<file path="config.mk">
export PLATFORM = ihp-sg13g2
export DESIGN_NAME = yapp_input_arbiter
export DESIGN_NICKNAME = d
export VERILOG_FILES = /design/src/rtl/yapp_input_arbiter.sv
export SDC_FILE = /design/constraint.sdc
export NUM_CORES = 1
export LEC_CHECK = 0
export BUFFER_PORTS_ARGS = -buffer_cell sg13g2_buf_1
export CORE_MARGIN = 24
export CORE_UTILIZATION = 48
export DETAILED_ROUTE_END_ITERATION = 8
export GPL_TIMING_DRIVEN = 0
export PLACE_DENSITY = 0.71
export SLEW_MARGIN = 15
export SYNTH_ARGS = -nofsm -noshare
export SYNTH_HDL_FRONTEND = slang
export SYNTH_SLANG_ARGS = --single-unit
export TNS_END_PERCENT = 50
</file>
<file path="constraint.sdc">
create_clock -name clock -period 1.7 [get_ports clock]
set_clock_uncertainty 0.15 [all_clocks]
set_input_delay 0.17 -clock clock [delete_from_list [all_inputs] [get_ports clock]]
set_output_delay 0.17 -clock clock [all_outputs]
set_load 0.005 [all_outputs]
</file>
<file path="src/rtl/yapp_input_arbiter.sv">
// Packet-level round-robin arbiter that shares one YAPP router input among NUM_SRC sources.
// Whole packets are granted at a time; a minimum idle gap separates consecutive packets.
module yapp_input_arbiter #(
    parameter int NUM_SRC    = 3,
    parameter int GAP_CYCLES = 1
) (
    input  logic                 clock,
    input  logic                 reset,
    input  logic [NUM_SRC*8-1:0] src_data,
    input  logic [NUM_SRC-1:0]   src_vld,
    output logic [NUM_SRC-1:0]   src_rdy,
    input  logic [NUM_SRC-1:0]   src_en,
    output logic [7:0]           in_data,
    output logic                 in_data_vld,
    input  logic                 in_suspend,
    output logic [NUM_SRC-1:0]   grant,
    output logic                 busy,
    output logic [NUM_SRC*8-1:0] pkt_cnt,
    output logic                 stall_err
);

    localparam int IDX_W = $clog2(NUM_SRC);

    typedef enum logic [1:0] {
        IDLE = 2'd0,
        XFER = 2'd1,
        GAP  = 2'd2
    } state_t;

    state_t             state_reg, state_next;
    logic [NUM_SRC-1:0] grant_reg, grant_next;
    logic [IDX_W-1:0]   last_grant_reg, last_grant_next;
    logic               first_reg, first_next;
    logic [6:0]         remaining_reg, remaining_next;
    logic [3:0]         gapcnt_reg, gapcnt_next;
    logic               vld_prev_reg;

    logic               in_xfer;
    logic               cur_vld;
    logic [7:0]         cur_data;
    logic [IDX_W-1:0]   grant_idx;
    logic               xfer;
    logic               pkt_done;
    logic [NUM_SRC-1:0] req;
    logic [NUM_SRC-1:0] pick_onehot;
    logic               pick_vld;

    assign in_xfer = (state_reg == XFER);
    assign cur_vld = |(src_vld & grant_reg);
    assign xfer    = in_xfer & cur_vld & ~in_suspend;
    assign req     = src_vld & src_en;

    // Grant is one-hot, so an AND-OR mux selects the owner's byte.
    always_comb begin
        cur_data  = 8'h00;
        grant_idx = '0;
        for (int i = 0; i < NUM_SRC; i++) begin
            if (grant_reg[i]) begin
                cur_data  = cur_data | src_data[i*8 +: 8];
                grant_idx = IDX_W'(i);
            end
        end
    end

    // Rotating priority: lowest requester above last_grant wins, else lowest at/below it.
    always_comb begin
        pick_onehot = '0;
        pick_vld    = 1'b0;
        for (int i = NUM_SRC - 1; i >= 0; i--) begin
            if (req[i] && (i <= int'(last_grant_reg))) begin
                pick_onehot    = '0;
                pick_onehot[i] = 1'b1;
                pick_vld       = 1'b1;
            end
        end
        for (int i = NUM_SRC - 1; i >= 0; i--) begin
            if (req[i] && (i > int'(last_grant_reg))) begin
                pick_onehot    = '0;
                pick_onehot[i] = 1'b1;
                pick_vld       = 1'b1;
            end
        end
    end

    assign pkt_done = xfer & ~first_reg & (remaining_reg == 7'd1);

    always_comb begin
        state_next      = state_reg;
        grant_next      = grant_reg;
        last_grant_next = last_grant_reg;
        first_next      = first_reg;
        remaining_next  = remaining_reg;
        gapcnt_next     = gapcnt_reg;
        case (state_reg)
            IDLE: begin
                if (pick_vld) begin
                    grant_next = pick_onehot;
                    first_next = 1'b1;
                    state_next = XFER;
                end
            end
            XFER: begin
                if (xfer) begin
                    if (first_reg) begin
                        remaining_next = {1'b0, cur_data[7:2]} + 7'd1;
                        first_next     = 1'b0;
                    end else if (remaining_reg == 7'd1) begin
                        remaining_next  = 7'd0;
                        last_grant_next = grant_idx;
                        gapcnt_next     = 4'(GAP_CYCLES);
                        state_next      = GAP;
                    end else begin
                        remaining_next = remaining_reg - 7'd1;
                    end
                end
            end
            GAP: begin
                if (gapcnt_reg <= 4'd1) begin
                    gapcnt_next = 4'd0;
                    grant_next  = '0;
                    state_next  = IDLE;
                end else begin
                    gapcnt_next = gapcnt_reg - 4'd1;
                end
            end
            default: begin
                state_next = IDLE;
                grant_next = '0;
            end
        endcase
    end

    always_ff @(posedge clock or posedge reset) begin
        if (reset) begin
            state_reg      <= IDLE;
            grant_reg      <= '0;
            last_grant_reg <= IDX_W'(NUM_SRC - 1);
            first_reg      <= 1'b0;
            remaining_reg  <= 7'd0;
            gapcnt_reg     <= 4'd0;
            vld_prev_reg   <= 1'b0;
        end else begin
            state_reg      <= state_next;
            grant_reg      <= grant_next;
            last_grant_reg <= last_grant_next;
            first_reg      <= first_next;
            remaining_reg  <= remaining_next;
            gapcnt_reg     <= gapcnt_next;
            vld_prev_reg   <= cur_vld;
        end
    end

    generate
        for (genvar gi = 0; gi < NUM_SRC; gi++) begin : g_src
            logic [7:0] cnt_reg;

            always_ff @(posedge clock or posedge reset) begin
                if (reset) begin
                    cnt_reg <= 8'd0;
                end else if (pkt_done && grant_reg[gi]) begin
                    cnt_reg <= cnt_reg + 8'd1;
                end
            end

            assign pkt_cnt[gi*8 +: 8] = cnt_reg;
            assign src_rdy[gi]        = grant_reg[gi] & in_xfer & ~in_suspend;
        end
    endgenerate

    assign in_data     = cur_data;
    assign in_data_vld = in_xfer & cur_vld;
    assign grant       = grant_reg;
    assign busy        = (state_reg != IDLE);
    // Header cycle never counts: a stall is only a 1->0 drop after the header went out.
    assign stall_err   = in_xfer & ~first_reg & ~cur_vld & vld_prev_reg;

endmodule

</file>
==> results_dict.tcl, run 1 <==
set metrics [dict create \
    status "complete, no violations" \
    syn_area_um2 4440 \
    seq_area_um2 2160 \
    cp.arrival_ns 1.31 \
    initial_utilization_pct 51.0 \
    drc 0 \
    ir_worst_vdd_uv 13400 \
    clock.fmax_mhz 613 \
    place_ws_ns -0.240 \
    io_buffers 73 \
    dieHeight_um 144 \
    wl_per_cell_um 26.2 \
    clockBufferDepth 2 \
    drv_cap 0 \
    setup_viol 0 \
    syn_area_per_cell_um2 16.5 \
    max_slew.worst_pin.slew_ns 0.300 \
    grt_pass1_vias 2387 \
    multi_input_area_um2 2020 \
    cts.clk_slew.worst_paths_ns 0.04 \
    totalWireLength_um 9830 \
    core-area_um2 8710 \
    finalHoldViolations 0 \
    final_util_pct 60.9 \
    dr.pass1.iters 4 \
    synth_ff_type "dfrbpq_1" \
    fin_ws_ns 0.0694 \
    die_x_um 144 \
    place_hpwl_um 7830 \
    synth_nets 302 \
    finalSetupTns_ns 0 \
    total_leakage_power_uw 0.238 \
    die_area_um2 20800 \
    placedInstanceArea_um2 5080 \
    synthTopCellsByCount "dfrbpq_1, nand2_1, inv_1, o21ai_1, xnor2_1" \
    cts_tree "built" \
    grt.total_usage_pct 6.38 \
    fin_area_um2 5310 \
    diodes 0 \
    drive_above_1_share_pct 8.53 \
    crit_required_ns 1.38 \
    largest_reg_flops 24 \
    num_io_pins 74 \
    rows 24 \
    ys_warn_count 1 \
    num_vias 2286 \
    p_per_area_nw_per_um2 621 \
    htree_levels 3 \
    start_kind "register" \
    drv_fanout 0 \
    synthTopCellsByArea "dfrbpq_1, xnor2_1, nand2_1, o21ai_1, a22oi_1" \
    min_path_type "input port to register" \
    synth_top_area_cell "dfrbpq_1" \
    period_needed_ns 1.63 \
    synth_seq_area_share_pct 48.6 \
    cts_root_buf "buf_4" \
    fillCellCount 476 \
    grt_pass1_wl_um 15100 \
    ys_ff_latch 44 \
    synth_top_area_share_pct 48.6 \
    grt_max_degree 9 \
    clock_latency_ns 0.23 \
    nets 406 \
    cts.sinks 44 \
    synth_cell_types 31 \
    nWellTaps 0 \
    path_class "register to primary output" \
    viasPerCell 6.10 \
    power.total_uw 3290 \
    synth_most_common_cell "dfrbpq_1" \
    critical_path.max_fanout 8 \
    drtIter0Drc 144 \
    worstSetupEndpointType "primary output" \
    final_max_slew_viol_count 0 \
    gp_congestion 0.580 \
    overflow 0 \
    ant_nets 0 \
    syn_to_final_growth_pct 19.5 \
    slew_headroom_pct 88.0 \
    period_share_pct 95.9 \
    antenna_found_initial 0 \
    numCtsBuffers 9 \
    synthCells 269 \
]
[through the flow]
stage	instances	hold slack, ns
5_1_grt	375	0.0617
3_3_place_gp	342	0.115
4_1_cts	372	0.0431
2_1_floorplan	269	0.114
6_report	375	0.0568
3_5_place_dp	358	0.115
[layout make-up]
class	instances	share of cell area [%]
multi-input cells	193	38.1
flip-flops and latches	44	40.7
repair buffers	93	13.4
plain buffers	10	2.67
clock buffers	9	2.46
inverters	22	2.26
clock inverters	4	0.410
[cells in the final DEF, fill, tap and decap left out, types with 5 or more instances in the layout]
| cell type | n |
|---|---|
| xor2_1 | 8 |
| nand4_1 | 11 |
| nor2_1 | 13 |
| nor3_1 | 12 |
| a21oi_1 | 8 |
| xnor2_1 | 19 |
| inv_1 | 26 |
| a22oi_1 | 15 |
| dfrbpq_1 | 43 |
| and2_1 | 5 |
| nand3_1 | 17 |
| buf_1 | 91 |
| nand2_1 | 28 |
| buf_4 | 14 |
| o21ai_1 | 22 |
[power by group]
part,internal (µW),switching [µW]
combinational,437,576
sequential,1690,153
clock,202,238
[routing by layer]
layer   GRT usage [%]  up-vias  share of wire [%]  routed length [µm]
Metal3           12.1       36                 54                5290
Metal2           13.5     1065                 44                4360
Metal4              0        0                1.8                 179
Metal5              0        -                  0                   0
Metal1              -     1185                  -                   -
[cells by family (layout without fill, tap and decap cells)]
kind of cell,count (synthesis),in the layout,synth area share (%)
XOR/XNOR,27,27,8.83
AO/OA/AOI/OAI,52,52,11.9
flip-flops,44,44,48.6
AND/OR/NAND/NOR,114,114,24.8
buffers and inverters,32,138,5.89
[repair_timing]
item                                    4_1_cts  5_1_grt
pin swaps                                     2        3
setup buffers                                 1        3
gates resized for setup                       5        5
endpoints found under the hold margin         0        0
hold buffers                                  0        0
endpoints found under the setup margin       12        5
[final timing paths]
check	start	to	slack (ns)	cells after the start
max	grant[2]	stall_err	0.07	7
min	src_en[1]	grant[1]	0.06	4
max reg2reg	remaining_reg[0]	g_src[0].cnt_reg[2]	0.11	11
min reg2reg	g_src[2].cnt_reg[7]	g_src[2].cnt_reg[7]	0.13	1
max in group asynchronous	reset	g_src[1].cnt_reg[2]	0.84	4
min in group asynchronous	reset	grant[0]	0.25	3
[worst max-delay path, cell delays in order (launching register included)]
cell,delay [ns]
dfrbpq_1,0.21
a22oi_1,0.15
and2_1,0.13
buf_2,0.11
buf_4,0.11
buf_4,0.11
and4_1,0.17
buf_1,0.10
Note: power is estimated with default switching activity, not from simulation.
==> run 2, diff against run 1 <==
Settings changed: CORE_UTILIZATION 48 to 40, PLACE_DENSITY 0.71 to 0.61.
==> run 2 against run 1 <==
Against the previous run:
- first-iteration DRC count fell by 13%
- sequential power barely moved
- critical path depth rose by 4
- largest power group unchanged
- largest cell class unchanged
==> results_dict.tcl, run 2 (synthesis results as in run 1) <==
set metrics [dict create \
    hold_slack_ns 0.0584 \
    cts.sinks 44 \
    crit_required_ns 1.66 \
    fillCellCount 637 \
    viasPerCell 5.88 \
    max_slew.worst_pin.slew_ns 0.307 \
    io_buffers 73 \
    metal4_length_um 65 \
    clockBufferDepth 2 \
    core-area_um2 10700 \
    crit_buf_inv 6 \
    drive_above_1_share_pct 9.02 \
    antenna_found_initial 0 \
    drv_cap 0 \
    multi_input_area_um2 2020 \
    total_leakage_power_uw 0.361 \
    period_needed_ns 1.63 \
    dieHeight_um 153 \
    period_share_pct 95.9 \
    cts.clk_slew.worst_paths_ns 0.05 \
    cts_tree "built" \
    grt_pass1_wl_um 15900 \
    totalWireLength_um 10100 \
    largest_reg_flops 24 \
    fin_cells 377 \
    critPathMaxStageDelay_ns 0.20 \
    cts_root_buf "buf_4" \
    slew_headroom_pct 87.8 \
    critical_path.max_fanout 8 \
    grt_max_degree 9 \
    drc 0 \
    rows 27 \
    layout_common_cells "buf_1, dfrbpq_1, nand2_1" \
    final_common_cell "buf_1" \
    drtIter0Drc 126 \
    grt_pass1_vias 2413 \
    syn_to_final_growth_pct 20.3 \
    grt.total_usage_pct 5.99 \
    gp_congestion 0.605 \
    place_hpwl_um 8140 \
    nets 408 \
    initial_utilization_pct 41.4 \
    drv_fanout 0 \
    clock.fmax_mhz 614 \
    status "complete, no violations" \
    seq_area_um2 2160 \
    diodes 0 \
    dr.pass1.iters 4 \
    die_x_um 153 \
    num_vias 2218 \
    setup_viol 0 \
    place_inst 358 \
    numCtsBuffers 9 \
    worstSetupEndpointType "register" \
    cp.arrival_ns 1.59 \
    overflow 0 \
    p_per_area_nw_per_um2 624 \
    final_util_pct 49.8 \
    die_area_um2 23500 \
    place_ws_ns -0.219 \
    finalHoldViolations 0 \
    wirelength_metal2_um 4640 \
    min_path_type "input port to register" \
    wl_per_cell_um 26.8 \
    start_kind "register" \
    nWellTaps 0 \
    htree_levels 3 \
    ant_nets 0 \
    ir_worst_vdd_uv 8580 \
    crit_slowest_cell "dfrbpq_2" \
    num_io_pins 74 \
    final_max_slew_viol_count 0 \
    clock_latency_ns 0.23 \
    fin_ws_ns 0.0700 \
    path_delay_family "buffers and inverters" \
    metal3_length_um 5400 \
    path_cells "buf_8 > buf_4 > nor2b_2 > nand3_1 > buf_4 > buf_4 > nor3_2 > buf_8 > buf_8 > nand4_1 > xnor2_1" \
    path_class "register to register" \
]
-- run 2: changes by cell type in the layout (fill, tap and decap cells not counted), sizes merged --
cell and delta:
buf +2
-- run 2: layer usage --
layer | vias up | share of wire [%] | GRT usage, %
Metal2 | 1011 | 46 | 12.7
Metal3 | 16 | 53 | 11.3
Metal1 | 1191 | - | -
Metal5 | - | 0 | 0
Metal4 | 0 | 0.64 | 0
-- run 2: path summary, 6_finish.rpt --
kind / from / to / slack (ns) / depth (start not counted)
worst max-delay path: remaining_reg[0] / g_src[2].cnt_reg[3] / 0.07 / 11
worst min-delay path: src_en[0] / grant[0] / 0.06 / 4
worst max register to register: remaining_reg[0] / g_src[2].cnt_reg[3] / 0.07 / 11
worst min register to register: g_src[1].cnt_reg[7] / g_src[1].cnt_reg[7] / 0.13 / 1
max in group asynchronous: reset / g_src[1].cnt_reg[1] / 0.74 / 5
min in group asynchronous: reset / vld_prev_reg / 0.30 / 4
-- run 2: repair_timing --
item,in CTS,in global routing
endpoints found under the setup margin,9,7
gates resized for setup,6,7
setup buffers,1,5
pin swaps,1,6
hold buffers,0,0
-- run 2: power by group --
group          switching [µW]  total [µW]  internal (µW)
Sequential                149        1840           1690
Clock                     236         438            202
Combinational             593        1050            461
Total                     978        3330           2350
-- run 2: metrics by stage --
stage	total power (µW)	TNS, ns	cell area (µm²)
4_1_cts	3290	0	5260
3_3_place_gp	2790	0	4970
5_1_grt	3540	-0.00444	5340
6_report	3330	0	5340
3_5_place_dp	2850	-0.983	5080
2_1_floorplan	2470	0	4440
-- run 2: worst min-delay path, delay by kind of cell --
kind | cells | cell delay [ns]
AO/OA/AOI/OAI | 1 | 0.06
AND/OR/NAND/NOR | 2 | 0.12
buffers and inverters | 1 | 0.06
-- run 2: area by class of cell --
class / count / share of cell area [%]
flip-flops and latches: 44 / 40.4
clock inverters: 4 / 0.408
plain buffers: 10 / 2.92
clock buffers: 9 / 2.45
inverters: 22 / 2.24
repair buffers: 95 / 13.7
multi-input cells: 193 / 37.9
==> run 3, diff against run 2 <==
Settings changed: PLACE_DENSITY 0.61 to 0.63.
Clock period 1.7 ns to 1.34 ns, I/O delays scaled along.
==> run 3 against run 2 <==
Against the previous run:
- via count grew 10%
- core utilization rose by 5.9 points
- critical endpoint is now g_src[2].cnt_reg[7]
- final area up 12%
- combinational power increased by 66%
- worst hold slack worse by 0.043 ns
- cell count rose by 13%
- the flow now finishes with violations (negative setup slack)
- sequential share of layout area down 4.0 points
- worst setup slack worse by 0.21 ns
- sequential power is 27% higher
==> results_dict.tcl, run 3 (synthesis results as in run 1) <==
set metrics [dict create \
    die_x_um 153 \
    dr.pass1.iters 4 \
    syn_to_final_growth_pct 34.5 \
    cts.sinks 44 \
    min_path_type "input port to register" \
    final_common_cell "buf_1" \
    period_share_pct 110 \
    p_sw_share_pct 29.5 \
    pwr-share-clk_pct 12.2 \
    power_frac_comb_pct 37.4 \
    final_max_slew_viol_count 0 \
    finalHoldViolations 0 \
    largest_reg_flops 24 \
    clock_latency_ns 0.23 \
    cp.arrival_ns 1.44 \
    routed.top_layer "Metal4" \
    ant_nets 0 \
    critPathMaxStageDelay_ns 0.26 \
    numCtsBuffers 9 \
    viasPerCell 5.73 \
    crit_top_cell "buf_4" \
    ir_worst_vdd_uv 6460 \
    clock.fmax_mhz 676 \
    cts_tree "built" \
    drive_above_1_share_pct 15.5 \
    r2r_setup_slack_ns -0.14 \
    wirelength_metal2_um 5010 \
    core-area_um2 10700 \
    cts_root_buf "buf_4" \
    total_leakage_power_uw 0.333 \
    num_vias 2440 \
    overflow 0 \
    metal3_length_um 5640 \
    fin_ws_ns -0.139 \
    place_hpwl_um 8000 \
    p_per_area_nw_per_um2 779 \
    slew_headroom_pct 90.5 \
    dieHeight_um 153 \
    power.total_uw 4650 \
    critical_path.max_fanout 4 \
    p_switching_uw 1370 \
    start_kind "register" \
    rsz0062_at_grt "true" \
    cts.clk_slew.worst_paths_ns 0.05 \
    finalSetupTns_ns -1.50 \
    num_io_pins 74 \
    totalWireLength_um 10900 \
    crit_required_ns 1.30 \
    status "complete, but fails checks" \
    path_class "register to register" \
    antenna_found_initial 0 \
    nWellTaps 0 \
    htree_levels 3 \
    wl_per_cell_um 25.6 \
    grt.total_usage_pct 6.32 \
    gp_congestion 0.593 \
    worstSetupEndpointType "register" \
    period_needed_ns 1.48 \
    diodes 0 \
    nets 457 \
    grt_pass1_wl_um 16700 \
    drc 0 \
    p_int_uw 3280 \
    violations "negative setup slack" \
    die_area_um2 23500 \
    ctsHoldBuffers 0 \
    layout_common_cells "buf_1, dfrbpq_1, inv_1" \
    grt_pass1_vias 2591 \
    rows 27 \
    clockBufferDepth 2 \
    metal4_length_um 235 \
    drtIter0Drc 173 \
    drv_cap 0 \
    pwr-share-seq_pct 50.4 \
    crit_slowest_cell "or4_1" \
    setup_viol 23 \
    drv_fanout 0 \
    max_slew.worst_pin.slew_ns 0.238 \
    initial_utilization_pct 41.4 \
    path_cells "nor4_2 > nand3_1 > buf_4 > buf_16 > buf_4 > or4_1 > nor3_2 > xor2_1" \
    grt_max_degree 9 \
    io_buffers 73 \
]
==> run 3: cell types whose count changed in the layout (fill, tap and decap cells not counted), moves of 4 or more <==
| cell | before | now |
|---|---|---|
| buf_1 | 92 | 126 |
| buf_16 | 0 | 4 |
| buf_2 | 3 | 10 |
| buf_8 | 5 | 9 |
| dfrbpq_1 | 42 | 34 |
| dfrbpq_2 | 2 | 10 |
| nand2_1 | 28 | 23 |
| nand2_2 | 0 | 5 |
==> run 3: layer usage <==
metal | vias to the layer above | track usage, %
Metal5 | - | 0
Metal1 | 1289 | -
Metal2 | 1110 | 13.9
Metal3 | 41 | 11.6
Metal4 | 0 | 0
==> run 3: critical path: cells and delay by family (launching register included) <==
kind                   cells  cell delay (ns)
XOR/XNOR                   1             0.11
buffers and inverters      3             0.27
flip-flops                 1             0.20
AND/OR/NAND/NOR            4             0.64
==> run 3: power groups by stage <==
stage | Sequential [µW] | Clock (µW) | Combinational, µW
finish | 2340 | 567 | 1740
detailed placement | 2350 | 0 | 1240
global route | 2370 | 632 | 1940
CTS | 2340 | 573 | 1660
global placement | 2350 | 0 | 1180
floorplan | 2310 | 0 | 822
==> run 3: path summary, 6_finish.rpt <==
check | depth (start not counted) | start | endpoint
max in group asynchronous | 5 | reset | g_src[1].cnt_reg[3]
min in group asynchronous | 4 | reset | state_reg[1]
worst max-delay path | 8 | remaining_reg[2] | g_src[2].cnt_reg[7]
worst max register to register | 8 | remaining_reg[2] | g_src[2].cnt_reg[7]
worst min-delay path | 4 | src_en[1] | grant[1]
worst min register to register | 1 | g_src[2].cnt_reg[7] | g_src[2].cnt_reg[7]
==> run 3: repair_timing <==
| item | in CTS | in global routing |
|---|---|---|
| setup buffers | 50 | 16 |
| setup endpoints to repair | 49 | 41 |
| resized for setup | 41 | 20 |
| pin swaps | 28 | 28 |
==> run 3: area by class of cell <==
class | instances | area, µm²
Sequential cell | 44 | 2170
Timing Repair Buffer | 146 | 1350
Clock inverter | 4 | 21.8
Clock buffer | 9 | 131
Inverter | 22 | 125
Buffer | 8 | 118
Fill cell | 606 | 4760
Multi-Input combinational cell | 193 | 2050
==> run 3: stage by stage <==
| step | setup WS, ns | area [µm²] | hold slack (ns) | util [%] | std cells |
|---|---|---|---|---|---|
| 2_1_floorplan | 0.0462 | 4440 | 0.114 | - | 269 |
| 4_1_cts | -0.136 | 5800 | 0.00390 | 54.1 | 418 |
| 6_report | -0.139 | 5970 | 0.0154 | 55.7 | 426 |
| 3_3_place_gp | -0.290 | 4970 | 0.115 | 46.3 | 342 |
| 5_1_grt | -0.193 | 5970 | 0.00354 | 55.7 | 426 |
| 3_5_place_dp | -0.607 | 5080 | 0.118 | 47.4 | 358 |
